$ cat src/rtl/pkt_commit_ctrl.sv
// Write-side packet sequencer for a snapshot/rollback FIFO.
// Accepts a valid/ready packet stream, writes beats into the FIFO and uses
// the FIFO's snapshot/rollback/reset pointer controls so that only whole,
// error-free packets survive. Packets that carry an error, exceed MAX_LEN
// beats or stall too long on a full FIFO are rolled back and the rest of
// the packet is drained. Commit/drop statistics saturate at all-ones.
module pkt_commit_ctrl #(
    parameter int WIDTH       = 32,
    parameter int DEPTH       = 16,
    parameter int MAX_LEN     = 16,
    parameter int LENW        = 5,
    parameter int STALL_LIMIT = 64,
    parameter int CNTW        = 16
) (
    input  logic             wrclk,
    input  logic             wr_rstn,
    input  logic             in_valid,
    output logic             in_ready,
    input  logic [WIDTH-1:0] in_data,
    input  logic             in_sop,
    input  logic             in_eop,
    input  logic             in_err,
    input  logic             flush,
    input  logic             fifo_full,
    output logic             write_en,
    output logic [WIDTH-1:0] write_data,
    output logic             snapshot_wrptr,
    output logic             rollback_wrptr,
    output logic             reset_wrptr,
    output logic             pkt_commit,
    output logic             pkt_drop,
    output logic [1:0]       drop_reason,
    output logic [CNTW-1:0]  commit_cnt,
    output logic [CNTW-1:0]  drop_cnt,
    output logic             busy
);

    // A packet can never be longer than the FIFO can hold.
    localparam int EFF_MAX = (MAX_LEN > DEPTH) ? DEPTH : MAX_LEN;
    localparam int SW      = $clog2(STALL_LIMIT + 1);

    localparam logic [1:0] S_IDLE     = 2'd0;
    localparam logic [1:0] S_WRITE    = 2'd1;
    localparam logic [1:0] S_ROLLBACK = 2'd2;
    localparam logic [1:0] S_DROP     = 2'd3;

    localparam logic [1:0] R_ERR   = 2'd0;
    localparam logic [1:0] R_LEN   = 2'd1;
    localparam logic [1:0] R_STALL = 2'd2;
    localparam logic [1:0] R_FLUSH = 2'd3;

    logic [1:0]      state_q, state_d;
    logic [LENW-1:0] len_q, len_d;
    logic [SW-1:0]   stall_q, stall_d;
    logic            eop_seen_q, eop_seen_d;
    logic [1:0]      reason_q, reason_d;
    logic [CNTW-1:0] commit_cnt_q, drop_cnt_q;

    logic beat;
    logic len_full;
    logic stall_expired;

    // Ready is a pure function of state, flush and full, so beat acceptance
    // has no loop through the output decoder.
    assign in_ready = !flush &&
                      (((state_q == S_IDLE) || (state_q == S_WRITE)) ? !fifo_full
                                                                     : (state_q == S_DROP));
    assign beat          = in_valid && in_ready;
    assign len_full      = (len_q == LENW'(EFF_MAX));
    assign stall_expired = (stall_q == SW'(STALL_LIMIT - 1));

    assign write_data  = in_data;
    assign drop_reason = reason_q;
    assign commit_cnt  = commit_cnt_q;
    assign drop_cnt    = drop_cnt_q;
    assign busy        = (state_q != S_IDLE);

    // State and per-packet bookkeeping registers.
    always_ff @(posedge wrclk or negedge wr_rstn) begin
        if (!wr_rstn) begin
            state_q    <= S_IDLE;
            len_q      <= '0;
            stall_q    <= '0;
            eop_seen_q <= 1'b0;
            reason_q   <= R_ERR;
        end else begin
            state_q    <= state_d;
            len_q      <= len_d;
            stall_q    <= stall_d;
            eop_seen_q <= eop_seen_d;
            reason_q   <= reason_d;
        end
    end

    // Next-state logic: flush outranks stall timeout, which outranks beats.
    always_comb begin
        state_d    = state_q;
        len_d      = len_q;
        stall_d    = stall_q;
        eop_seen_d = eop_seen_q;
        reason_d   = reason_q;
        if (flush) begin
            if ((state_q == S_WRITE) || (state_q == S_ROLLBACK)) begin
                reason_d = R_FLUSH;
                state_d  = eop_seen_q ? S_IDLE : S_DROP;
            end
        end else begin
            case (state_q)
                S_IDLE: begin
                    if (beat && in_sop) begin
                        len_d = LENW'(1);
                        if (in_err) begin
                            state_d    = S_ROLLBACK;
                            reason_d   = R_ERR;
                            eop_seen_d = in_eop;
                        end else if (!in_eop) begin
                            state_d = S_WRITE;
                        end
                    end
                end
                S_WRITE: begin
                    if (fifo_full) begin
                        if (stall_expired) begin
                            state_d    = S_ROLLBACK;
                            reason_d   = R_STALL;
                            eop_seen_d = 1'b0;
                        end else begin
                            stall_d = stall_q + 1'b1;
                        end
                    end else begin
                        stall_d = '0;
                        if (beat) begin
                            if (in_err) begin
                                state_d    = S_ROLLBACK;
                                reason_d   = R_ERR;
                                eop_seen_d = in_eop;
                            end else if (len_full) begin
                                state_d    = S_ROLLBACK;
                                reason_d   = R_LEN;
                                eop_seen_d = in_eop;
                            end else begin
                                len_d = len_q + 1'b1;
                                if (in_eop) begin
                                    state_d = S_IDLE;
                                end
                            end
                        end
                    end
                end
                S_ROLLBACK: begin
                    state_d = eop_seen_q ? S_IDLE : S_DROP;
                end
                default: begin
                    if (beat && in_eop) begin
                        state_d = S_IDLE;
                    end
                end
            endcase
        end
        // Every return to IDLE starts the next packet from a clean slate.
        if (state_d == S_IDLE) begin
            len_d      = '0;
            stall_d    = '0;
            eop_seen_d = 1'b0;
        end
    end

    // Output decode: FIFO strobes and packet pulses for the current cycle.
    always_comb begin
        write_en       = 1'b0;
        snapshot_wrptr = 1'b0;
        rollback_wrptr = 1'b0;
        reset_wrptr    = 1'b0;
        pkt_commit     = 1'b0;
        pkt_drop       = 1'b0;
        if (flush) begin
            reset_wrptr = 1'b1;
            pkt_drop    = (state_q == S_WRITE) || (state_q == S_ROLLBACK);
        end else begin
            case (state_q)
                S_IDLE: begin
                    if (beat && in_sop) begin
                        snapshot_wrptr = 1'b1;
                        write_en       = !in_err;
                        pkt_commit     = in_eop && !in_err;
                    end
                end
                S_WRITE: begin
                    if (beat && !in_err && !len_full) begin
                        write_en   = 1'b1;
                        pkt_commit = in_eop;
                    end
                end
                S_ROLLBACK: begin
                    rollback_wrptr = 1'b1;
                    pkt_drop       = 1'b1;
                end
                default: begin
                end
            endcase
        end
    end

    // Saturating statistics counters.
    always_ff @(posedge wrclk or negedge wr_rstn) begin
        if (!wr_rstn) begin
            commit_cnt_q <= '0;
            drop_cnt_q   <= '0;
        end else begin
            if (pkt_commit && (commit_cnt_q != '1)) begin
                commit_cnt_q <= commit_cnt_q + 1'b1;
            end
            if (pkt_drop && (drop_cnt_q != '1)) begin
                drop_cnt_q <= drop_cnt_q + 1'b1;
            end
        end
    end

endmodule

$ cat config.mk
export PLATFORM = asap7
export DESIGN_NAME = pkt_commit_ctrl
export DESIGN_NICKNAME = d
export VERILOG_FILES = /design/src/rtl/pkt_commit_ctrl.sv
export SDC_FILE = /design/constraint.sdc
export NUM_CORES = 1
export LEC_CHECK = 0
export BUFFER_PORTS_ARGS = -buffer_cell BUFx2_ASAP7_75t_R
export CORE_ASPECT_RATIO = 0.8
export CORE_MARGIN = 3
export CORE_UTILIZATION = 49
export CORNER = TC
export CTS_BUF_LIST = BUFx4_ASAP7_75t_R BUFx8_ASAP7_75t_R
export DETAILED_ROUTE_END_ITERATION = 6
export PLACE_DENSITY = 0.87
export SLEW_MARGIN = 25
export SYNTH_ARGS = -nofsm -noshare
export SYNTH_HDL_FRONTEND = slang
export SYNTH_SLANG_ARGS = --single-unit
$ cat constraint.sdc
# times in ps, capacitances in fF
create_clock -name wrclk -period 335 [get_ports wrclk]
set_input_delay 33.5 -clock wrclk [delete_from_list [all_inputs] [get_ports wrclk]]
set_output_delay 33.5 -clock wrclk [all_outputs]
set_load 5 [all_outputs]
# After elaboration in Yosys (flattened, before gate mapping)
# Index checks and enable logic that the tools add are counted.
dict set report word_totals {
  regBits 49
  input_bits 40
  output_inout_bits 74
  word_cells 123
}
dict set report op_classes {
  addsub 4
  eq_ne 24
  mux 63
  n_reduce_logical 25
}
# cell n
set ops {}
lappend ops {{$mux 2} 22}
lappend ops {{$mux 5} 7}
lappend ops {{$mux 7} 5}
lappend ops {{$add 16x1->16 const B} 2}
lappend ops {{$ne 16x16->1 const B} 2}
lappend ops {{$mux 1} 23}
lappend ops {{$ne 3x2->1 const B} 7}
lappend ops {{$reduce_and 7->1} 3}
lappend ops {{$pmux 5 s2} 1}
lappend ops {{$logic_and 1x1->1} 9}
lappend ops {{$ne 4x3->1 const B} 2}
lappend ops {{$ne 4x4->1 const B} 2}
lappend ops {{$add 7x1->7 const B} 1}
lappend ops {{$eq 7x6->1 const B} 1}
lappend ops {{$pmux 1 s2} 3}
lappend ops {{$pmux 2 s3} 1}
lappend ops {{$reduce_bool 3->1} 2}
lappend ops {{$add 5x1->5 const B} 1}
lappend ops {{$eq 5x5->1 const B} 1}
lappend ops {{$ne 5x4->1 const B} 1}
lappend ops {{$ne 5x5->1 const B} 1}
lappend ops {{$eq 2x2->1 const B} 2}
lappend ops {{$logic_not 1->1} 4}
lappend ops {{$logic_not 2->1} 2}
lappend ops {{8 further kinds} 11}

# Depth between registers and ports, before layout
# Gate-level depths: netlist of the first run.
dict set report depth {
  word_depth 12
  mapped_depth 10
}

# Least setup slack after synthesis of the first run
# OpenSTA, ideal clock, no wires.
dict set report synth_timing {
  path_type {register -> register}
  from {register commit_cnt_q[1], in the netlist commit_cnt[1]}
  to {register commit_cnt_q[6], in the netlist commit_cnt[6]}
  t_arrival_ps 303.5
  required_time_ps 307.1
  slack_ps 3.5
  path_stages_with_launch 8
  n_path_buf 1
  period_less_slack_ps 331.5
  cell_sequence {DFFASRHQNx1 -> OR4x2 -> OR4x2 -> OA21x2 -> NAND2x2 -> BUFx6f -> OR2x4 -> XNOR2x1}
}
dict set report synth_via {
  elab_chain_cells 2
  word_cells_on_any_way 3
  classes_between {1 x add/sub; 1 x eq/ne; 1 x reduce/logical}
}
# element line_no
set synth_lines {}
lappend synth_lines {{start, declared} 57} ;# logic [CNTW-1:0] commit_cnt_q, drop_cnt_q;
lappend synth_lines {{start signal, assigned} 211} ;# commit_cnt_q <= commit_cnt_q + 1'b1;
lappend synth_lines {{parallel branches: the longest is 2 deep, another holds $add 16x1->16} -}
# Several ways; the timed one is not identified.
# A chain may end at the register's enable or synchronous reset.

# Worst setup path in the final report of the first run
dict set report layout_timing {
  from {register state_q[0]}
  to {output pkt_commit}
}
dict set report layout_via {
  elab_chain_cells 10
  word_cells_on_any_way 14
  classes_between {2 x eq/ne; 5 x mux; 7 x reduce/logical}
}
# element line_no
set layout_lines {}
lappend layout_lines {{start, declared} 52} ;# logic [1:0] state_q, state_d;
lappend layout_lines {{start signal, assigned} 87} ;# state_q <= state_d;
lappend layout_lines {{$eq 2x1->1 / $logic_not 2->1 (equally long branches)} {66, 180}}
lappend layout_lines {{$logic_or 1x1->1} 66} ;# (((state_q == S_IDLE) || (state_q == S_WRITE)) ? !fifo_full
lappend layout_lines {{$mux 1} 66}
lappend layout_lines {{$logic_and 1x1->1} 65} ;# assign in_ready = !flush &&
lappend layout_lines {{$logic_and 1x1->1} 68} ;# assign beat = in_valid && in_ready;
lappend layout_lines {{$logic_and 1x1->1 (2 in series)} 189} ;# if (beat && !in_err && !len_full) begin
lappend layout_lines {{$mux 1} 189}
lappend layout_lines {{$pmux 1 s2 *} 180} ;# case (state_q)
lappend layout_lines {{$mux 1 *} 176} ;# if (flush) begin
lappend layout_lines {{end, declared} 30} ;# output logic pkt_commit,
# Mark *: on every way between the ends. The rest lies on a longest branch, timed or not.

==> results by group, run 1 <==
Yosys
  • Syn Area/Cell: 0.137 um2
  • Adder-cell share of the synthesized area: 0.317%
  • Main synth FF type: DFFASRHQNx1
  • Xor/xnor cell area share of the yosys netlist: 7.58%
  • Seq/Total Area, Yosys: 40.4%
  • Mapped Area: 45.9 um2
  • Simple-gate area share of the yosys netlist: 26.1%
  • Ys Warns: 1
  • Main combinational cell family by area after synthesis: simple AND/OR/NAND/NOR gates
  • Area leader, netlist: DFFASRHQNx1
  • Compound-Gate Fraction of Synth Area: 13.1%
  • Synth Register Bits: 49
  • Distinct cells, synth: 39
  • Post-synth ARST share: 100%
  • Synth top area share: 40.4%
  • Area contributors post-synth: DFFASRHQNx1 40%, BUFx2 5.6%, OR3x1 5.5%, INVx1 4.7%, XNOR2x2 4.5%
  • Mapped Cells: 336

Layout
  • Synth-to-Final Area Change: 17.3%
  • Fraction of layout instances using a drive strength above 1: 37.9%
  • Fin util: 59.6%
  • Antenna diodes: 0
  • Most frequent cells in the layout: 51 x BUFx2, 49 x DFFASRHQNx1, 49 x TIEHIx1, 48 x INVx1, 29 x OR3x1
  • Post-route insts no fill: 492
  • Most common cell after layout, fill and taps aside: BUFx2
  • Fin nets: 469

Global route
  • Vias in the first global route: 3,020
  • First-pass GRT wire length: 1.51 mm
  • Grt ovf: 0
  • GRT Total Usage: 4.63%
  • Largest net degree at the start of global routing: 50

Worst setup path
  • Worst Setup End Kind: output pin
  • Critical path type: reg2out
  • Data required time at the worst endpoint: 302 ps
  • Worst-path fanout max: 4
  • Crit-path cells: AND4x2, NAND2x2, INVx4, AO32x1, NAND2x1, INVx1, BUFx3
  • Crit start category: register
  • Slowest CP cell: DFFASRHQNx1
  • Critical Path AT: 296 ps
  • Worst stage delay on the critical path: 74 ps
  • Reg2Reg Setup Slack: 7 ps
  • Critical path's top delay family: simple AND/OR/NAND/NOR gates
  • Worst R2R Start: state_q[0]
  • Crit path from: state_q[0]
  • Buffers & Inverters on Critical Path: 3

Timing
  • Tcrit/Tclk final: 98.5%
  • Setup Skew: 4.46 ps
  • Post-Route Setup TNS: 0 ps
  • RSZ-0062 raised after global routing: true
  • Hold Fails Final Rpt: 0
  • Slew margin rel.: 79.8%
  • Worst setup margin: 5.14 ps
  • Final setup viols: 0
  • Post-layout minimum cycle time: 330 ps
  • Peak Freq: 3030 MHz
  • Final Max Slew Viols: 0
  • Worst-Margin Slew: 64.5 ps

CTS
  • CTS Buffer Depth: 2
  • Clock latency at the later pin of the worst-skew pair: 60 ps
  • CTS Root Cell: BUFx4
  • TritonCTS clock tree: done
  • CTS Buf Count: 5
  • CTS H-tree depth: 2
  • Clock transition at path regs: 28 ps
  • Clock Sinks: 49

Floorplan
  • Initial Util: 50.8%
  • I/O pins: 114
  • Rows: 31
  • Core ar.: 90.4 um2
  • Die X: 16.8 um
  • Die Ht: 14.7 um
  • Die area: 247 um2

Placement
  • DPL Wire Length: 771 um
  • GP Congestion: 0.573
  • Placed Cells: 472
  • Port Buffers: 49
  • Dpl ws: 19.4 ps

Detailed routing
  • WL M3: 470 um
  • First-pass DRT Iterations: 4
  • Drt via density: 6.76
  • DRT Wirelength: 989 um
  • ANT nets after route: 0
  • Uppermost routed layer: M6
  • Avg WL per Cell: 2.01 um
  • Via count of the routed design: 3,328
  • Drt initial violations: 133
  • M4 Wirelength: 124 um
  • Wl on M2: 351 um
  • Residual DRC count: 0

Power
  • VDD IR max: 2.95 mV
  • Internal power: 306 uW
  • Pwr dens: 9840 nW/um2
  • Power share of the clock group: 17.8%
  • Leakage power: 44.4 nW
  • Combinational group share of total power: 49.1%
  • Sw Pwr: 224 uW
  • Sw Ratio: 42.3%
  • Sequential Power Share: 33.1%

Flow run
  • Max-Cap Viols: 0

Status
  • Status: finished clean

Hold path
  • Path type of the worst min-delay path: in2async
-- synth_stat cells, drive strengths merged, types with 2 or more instances --
| cell | instances |
|---|---|
| AOI211 | 2 |
| OA21 | 12 |
| OR2 | 4 |
| NOR2 | 10 |
| AND4 | 7 |
| AND2 | 16 |
| OA211 | 7 |
| AND5 | 2 |
| OR5 | 2 |
| OR4 | 19 |
| AO32 | 2 |
| AO31 | 2 |
| NAND2 | 21 |
| OAI21 | 9 |
| OR3 | 29 |
| AOI21 | 4 |
| AO21 | 7 |
| AND3 | 10 |
| XNOR2 | 21 |
| DFFASRHQN | 49 |
| OA31 | 3 |
| BUF | 41 |
| NAND3 | 2 |
| INV | 51 |
-- logic make-up after synthesis --
logic type,count (synthesis)
AO/OA/AOI/OAI,49
XOR/XNOR,21
adder cells (fa/ha/maj),1
buffers and inverters,92
flip-flops,49
other,1
AND/OR/NAND/NOR,123
-- metal layers --
layer / GRT usage (%) / up-vias
M1: - / 1217
M2: 10.0 / 1783
M3: 9.17 / 227
M4: 1.94 / 83
M5: 1.22 / 18
M6: 0.220 / 0
M7: 0 / -
-- final cells by class --
| class | count | area (um2) |
|---|---|---|
| fill | 469 | 36.5 |
| multi-input combinational | 195 | 21.9 |
| sequential | 49 | 18.6 |
| timing repair buffer | 78 | 6.40 |
| inverter | 51 | 2.30 |
| tie | 49 | 2.14 |
| tap | 62 | 1.81 |
| clock buffer | 6 | 0.612 |
| clock inverter | 2 | 0.175 |
-- worst paths after layout --
kind,cells after the start,endpoint
worst max-delay path,7,pkt_commit
worst min-delay path,4,drop_cnt[4]
worst max register to register,8,commit_cnt[3]
worst min register to register,1,drop_reason[1]
max in group asynchronous,5,stall_q[1]
min in group wrclk,3,eop_seen_q
-- power by group through the flow --
stage          logic (mW)  clock network, mW  registers, mW
5_1_grt             0.272             0.0997          0.177
2_1_floorplan       0.210                  0          0.182
3_3_place_gp        0.242                  0          0.180
3_5_place_dp        0.246                  0          0.181
6_report            0.260             0.0944          0.175
4_1_cts             0.253             0.0955          0.175
-- registers in the layout, summed over array words and instances, names as in the netlist --
name	cells
commit_cnt	16
drop_reason	2
len_q	5
stall_q	7
eop_seen_q	1
state_q	2
drop_cnt	16
-- per-stage QoR --
| stage | hold WS, ps | area (um2) | power (mW) |
|---|---|---|---|
| 2_1_floorplan | 12.3 | 48.0 | 0.392 |
| 3_3_place_gp | 58.6 | 51.6 | 0.423 |
| 3_5_place_dp | 59.3 | 51.6 | 0.426 |
| 4_1_cts | 15.4 | 52.9 | 0.524 |
| 5_1_grt | 16.4 | 53.9 | 0.548 |
| 6_report | 14.9 | 53.9 | 0.530 |
-- worst min-delay path: cells and delay by family --
kind / cells / cell delay (ps)
buffers and inverters: 4 / 72
-- what timing repair did --
| item | 4_1_cts | 5_1_grt |
|---|---|---|
| gates cloned | 0 | 1 |
| gates resized for setup | 2 | 0 |
| pin swaps | 3 | 2 |
| setup endpoints to repair | 2 | 5 |
| endpoints found under the hold margin | 0 | 11 |
| setup buffers | 7 | 0 |
| hold buffers | 0 | 3 |
No activity file was read; power rests on OpenSTA's default activity.
==> run 2: changes to the inputs <==
--- a/config.mk
+++ b/config.mk
@@ -13,6 +13,7 @@
 export CTS_BUF_LIST = BUFx4_ASAP7_75t_R BUFx8_ASAP7_75t_R
 export DETAILED_ROUTE_END_ITERATION = 6
 export PLACE_DENSITY = 0.87
+export RECOVER_POWER = 50
 export SLEW_MARGIN = 25
 export SYNTH_ARGS = -nofsm -noshare
 export SYNTH_HDL_FRONTEND = slang
==> results by group, run 2 (synthesis results as in run 1) <==
Status
  • Status: finished clean

Detailed routing
  • Residual DRC count: 0
  • ANT nets after route: 0
  • Drt initial violations: 136
  • DRT Wirelength: 991 um
  • Via count of the routed design: 3,315
  • First-pass DRT Iterations: 4
  • Avg WL per Cell: 2.01 um
  • Drt via density: 6.74

Worst setup path
  • R2r worst-path depth: 8
  • Critical Path AT: 298 ps
  • Worst Setup End Kind: output pin
  • Data required time at the worst endpoint: 302 ps
  • Worst-path fanout max: 4
  • Worst R2R Start: state_q[0]
  • Crit start category: register
  • Reg2Reg Setup Slack: 6 ps
  • Critical path type: reg2out
  • Worst r2r dst: commit_cnt[3]

Layout
  • Synth-to-Final Area Change: 16.5%
  • Fin nets: 469
  • Most common cell after layout, fill and taps aside: BUFx2
  • Fillers: 472
  • Fin util: 59.2%
  • Antenna diodes: 0
  • Fraction of layout instances using a drive strength above 1: 37.9%
  • Most frequent cells in the layout: 53 x BUFx2, 49 x DFFASRHQNx1, 49 x TIEHIx1, 48 x INVx1, 29 x OR3x1

CTS
  • Clock Sinks: 49
  • CTS Root Cell: BUFx4
  • Clock transition at path regs: 28 ps
  • Clock latency at the later pin of the worst-skew pair: 59 ps
  • CTS H-tree depth: 2
  • CTS Buffer Depth: 2
  • TritonCTS clock tree: done
  • CTS Buf Count: 5

Floorplan
  • Core ar.: 90.4 um2
  • Initial Util: 50.8%
  • Die Ht: 14.7 um
  • Die X: 16.8 um
  • I/O pins: 114
  • Rows: 31
  • Die area: 247 um2

Global route
  • Grt ovf: 0
  • GRT Total Usage: 4.63%
  • Largest net degree at the start of global routing: 50
  • First-pass GRT wire length: 1.51 mm
  • Vias in the first global route: 3,020

Placement
  • GP Congestion: 0.573
  • DPL Wire Length: 771 um
  • Port Buffers: 49

Power
  • Leakage power: 43.7 nW
  • Overall power: 529 uW
  • Pwr dens: 9880 nW/um2
  • VDD IR max: 2.94 mV

Hold path
  • Cells on Worst Hold Path: 3
  • Hold_sp: in_eop
  • Path type of the worst min-delay path: in2reg
  • Worst Hold End: eop_seen_q

Timing
  • Post-layout minimum cycle time: 332 ps
  • Hold Fails Final Rpt: 0
  • RSZ-0062 raised after global routing: true
  • Final setup viols: 0
  • Worst-Margin Slew: 95.7 ps
  • Tcrit/Tclk final: 99.0%
  • Slew margin rel.: 70.1%
  • Setup Skew: 4.11 ps
  • Final Max Slew Viols: 0
  • Peak Freq: 3020 MHz

Flow run
  • Max-Cap Viols: 0
run 2: cell types whose count changed in the layout (fill, tap and decap cells not counted):
cell,change
BUFx12,-1
BUFx2,+2
BUFx12f,-1
run 2: critical path, stage by stage, from the launching register on:
cell	delay (ps)
DFFASRHQNx1	76
AND4x2	31
NAND2x2	17
INVx4	8
AO32x1	42
NAND2x1	23
INVx1	14
BUFx3	25
run 2: layout make-up:
cell class / count / area, um2 / area share (%)
Sequential cell: 49 / 18.6 / 34.7
Inverter: 51 / 2.30 / 4.30
Clock inverter: 2 / 0.175 / 0.327
Clock buffer: 6 / 0.612 / 1.14
Timing Repair Buffer: 78 / 6.05 / 11.3
Tie cell: 49 / 2.14 / 4.00
Multi-Input combinational cell: 195 / 21.9 / 40.8
Tap cell: 62 / 1.81 / 3.38
run 2: how the worst max path moves through the flow:
| stage | startpoint | endpoint | slack [ps] | cells past startpoint |
|---|---|---|---|---|
| 2_1_floorplan | commit_cnt[1] | commit_cnt[6] | 4 | 7 |
| 3_3_place_gp | drop_cnt[2] | drop_cnt[2] | 21 | 6 |
| 3_5_place_dp | drop_cnt[2] | drop_cnt[2] | 19 | 6 |
| 4_1_cts | state_q[0] | pkt_commit | 5 | 7 |
| 5_1_grt | state_q[0] | pkt_commit | -4 | 7 |
| 6_report | state_q[0] | pkt_commit | 3 | 7 |
run 2: metal layers:
layer	up-vias	global-route usage, %	routed length, um
M7	-	0	0
M6	0	0.220	2
M5	18	1.22	40
M4	77	1.94	126
M3	229	9.17	471
M2	1773	10.0	351
M1	1218	-	-
run 2: repair_timing:
item | 4_1_cts | 5_1_grt
pin swaps | 3 | 2
hold buffers | 0 | 3
hold endpoints to repair | 0 | 11
setup buffers | 7 | 0
gates resized for setup | 2 | 0
endpoints found under the setup margin | 2 | 5
cloned | 0 | 1
run 2: per-stage QoR:
step	TNS [ps]	cell area (um2)	hold WS (ps)	setup WS (ps)	std cells
3_5_place_dp	0	51.6	59.3	19.4	472
5_1_grt	-3.90	53.5	17.4	-3.90	492
4_1_cts	0	52.9	15.4	5.01	486
6_report	0	53.5	16.7	3.38	492
3_3_place_gp	0	51.6	58.6	21.4	472
2_1_floorplan	0	48.0	12.3	3.54	384
run 2: power by group:
part,switching (mW),internal (mW),total [mW]
clock,0.0586,0.0354,0.0940
sequential,0.0176,0.158,0.175
combinational,0.148,0.112,0.259
==> run 3: changes to the inputs <==
--- a/config.mk
+++ b/config.mk
@@ -6,13 +6,16 @@
 export NUM_CORES = 1
 export LEC_CHECK = 0
 export BUFFER_PORTS_ARGS = -buffer_cell BUFx2_ASAP7_75t_R
+export CELL_PAD_IN_SITES_DETAIL_PLACEMENT = 0
+export CELL_PAD_IN_SITES_GLOBAL_PLACEMENT = 2
 export CORE_ASPECT_RATIO = 0.8
 export CORE_MARGIN = 3
-export CORE_UTILIZATION = 49
+export CORE_UTILIZATION = 30
 export CORNER = TC
 export CTS_BUF_LIST = BUFx4_ASAP7_75t_R BUFx8_ASAP7_75t_R
 export DETAILED_ROUTE_END_ITERATION = 6
-export PLACE_DENSITY = 0.87
+export GPL_ROUTABILITY_DRIVEN = 0
+export PLACE_DENSITY = 0.86
 export RECOVER_POWER = 50
 export SLEW_MARGIN = 25
 export SYNTH_ARGS = -nofsm -noshare
==> results by group, run 3 (synthesis results as in run 1) <==
Status
  • Status: finished clean

Detailed routing
  • M4 Wirelength: 104 um
  • DRT Wirelength: 1.01 mm
  • Drt via density: 6.39
  • First-pass DRT Iterations: 2
  • Via count of the routed design: 3,290
  • WL M3: 434 um
  • Drt initial violations: 56
  • Avg WL per Cell: 1.96 um
  • ANT nets after route: 0
  • Wl on M2: 436 um
  • Residual DRC count: 0

Worst setup path
  • Worst r2r dst: len_q[1]
  • Critical Path AT: 299 ps
  • R2r worst-path depth: 8
  • Reg2Reg Setup Slack: 6 ps
  • Worst R2R Start: state_q[0]
  • Critical path type: reg2out
  • Crit start category: register
  • Worst-path fanout max: 4
  • Worst Setup End Kind: output pin
  • Data required time at the worst endpoint: 302 ps

Timing
  • Worst setup margin: 2.98 ps
  • Tcrit/Tclk final: 99.1%
  • Final Max Slew Viols: 0
  • Worst-Margin Slew: 104 ps
  • Setup Skew: 5.33 ps
  • Peak Freq: 3010 MHz
  • RSZ-0062 raised after global routing: true
  • Final setup viols: 0
  • Slew margin rel.: 67.5%
  • Hold Fails Final Rpt: 0
  • Post-layout minimum cycle time: 332 ps

Power
  • Pwr dens: 9670 nW/um2
  • Leakage power: 44.7 nW
  • Overall power: 526 uW
  • VDD IR max: 2.81 mV

Layout
  • Antenna diodes: 0
  • Synth-to-Final Area Change: 18.4%
  • Fin nets: 474
  • Most common cell after layout, fill and taps aside: BUFx2
  • Fin util: 36.6%
  • Fraction of layout instances using a drive strength above 1: 38.6%
  • Most frequent cells in the layout: 52 x BUFx2, 49 x DFFASRHQNx1, 49 x TIEHIx1, 47 x INVx1, 30 x BUFx3

CTS
  • TritonCTS clock tree: done
  • CTS Buf Count: 5
  • Clock transition at path regs: 31 ps
  • Clock Sinks: 49
  • CTS H-tree depth: 2
  • Clock latency at the later pin of the worst-skew pair: 61 ps
  • CTS Root Cell: BUFx4
  • CTS Buffer Depth: 2

Placement
  • Port Buffers: 49
  • DPL Wire Length: 783 um
  • Dpl ws: 12.2 ps

Global route
  • First-pass GRT wire length: 1.54 mm
  • GRT Total Usage: 3.48%
  • Largest net degree at the start of global routing: 50
  • Vias in the first global route: 2,948
  • Grt ovf: 0

Flow run
  • Max-Cap Viols: 0

Floorplan
  • Rows: 40
  • Die area: 339 um2
  • Die X: 19.8 um
  • Core ar.: 149 um2
  • Initial Util: 30.9%
  • Die Ht: 17.1 um
  • I/O pins: 114

Hold path
  • Path type of the worst min-delay path: in2async
==> run 3: cell count changes in the layout (fill, tap and decap cells not counted), sizes merged <==
cell,delta
BUF,+4
NAND2,+1
INV,+1
OA31,-1
==> run 3: worst max-delay path, stage by stage (launching register included) <==
cell and delay (ps):
DFFASRHQNx1 75, AND4x2 47, NAND2x2 14, INVx4 9
AO32x1 36, NAND2x1 16, INVx1 13, BUFx3 25
==> run 3: repair_timing <==
action | in CTS | in global routing
cloned | 0 | 1
pin swaps | 4 | 5
endpoints found under the hold margin | 0 | 18
hold buffers | 0 | 3
gates resized for setup | 2 | 3
setup endpoints to repair | 2 | 4
setup buffers | 7 | 3
==> run 3: cell type report <==
| class | instances | area [um2] |
|---|---|---|
| Clock buffer | 5 | 0.510 |
| Clock inverter | 3 | 0.262 |
| Fill cell | 747 | 94.3 |
| Inverter | 51 | 2.32 |
| Multi-Input combinational cell | 195 | 21.7 |
| Sequential cell | 49 | 18.6 |
| Tap cell | 80 | 2.33 |
| Tie cell | 49 | 2.14 |
| Timing Repair Buffer | 83 | 6.53 |
==> run 3: stage by stage <==
step,cells,setup TNS [ps],area (um2),hold WS [ps]
after CTS,506,0,53.6,14.0
after floorplan,384,0,48.0,12.3
after global routing,515,-15.6,54.4,12.7
after global placement,492,0,52.3,58.7
final,515,0,54.4,10.8
after detailed placement,492,0,52.3,58.9
==> run 3: report_power, final <==
part | leakage [nW] | internal (mW) | switching (mW)
sequential | 8.14 | 0.158 | 0.0162
combinational | 35.7 | 0.111 | 0.147
clock | 0.904 | 0.0320 | 0.0624
==> run 3: routing by layer <==
layer  share of wire (%)  GRT usage [%]
M2                    43           8.11
M3                    43           6.17
M4                    10           1.97
M5                   3.0          0.636
M6                  0.20          0.195
M7                     0              0
==> run 3: worst max-delay path by stage <==
stage                       start            end  slack [ps]
global route           state_q[0]     pkt_commit         -10
finish                 state_q[0]     pkt_commit           3
CTS                    state_q[0]     pkt_commit           1
global placement    commit_cnt[2]  commit_cnt[6]          17
floorplan           commit_cnt[1]  commit_cnt[6]           4
detailed placement  commit_cnt[2]  commit_cnt[6]          12
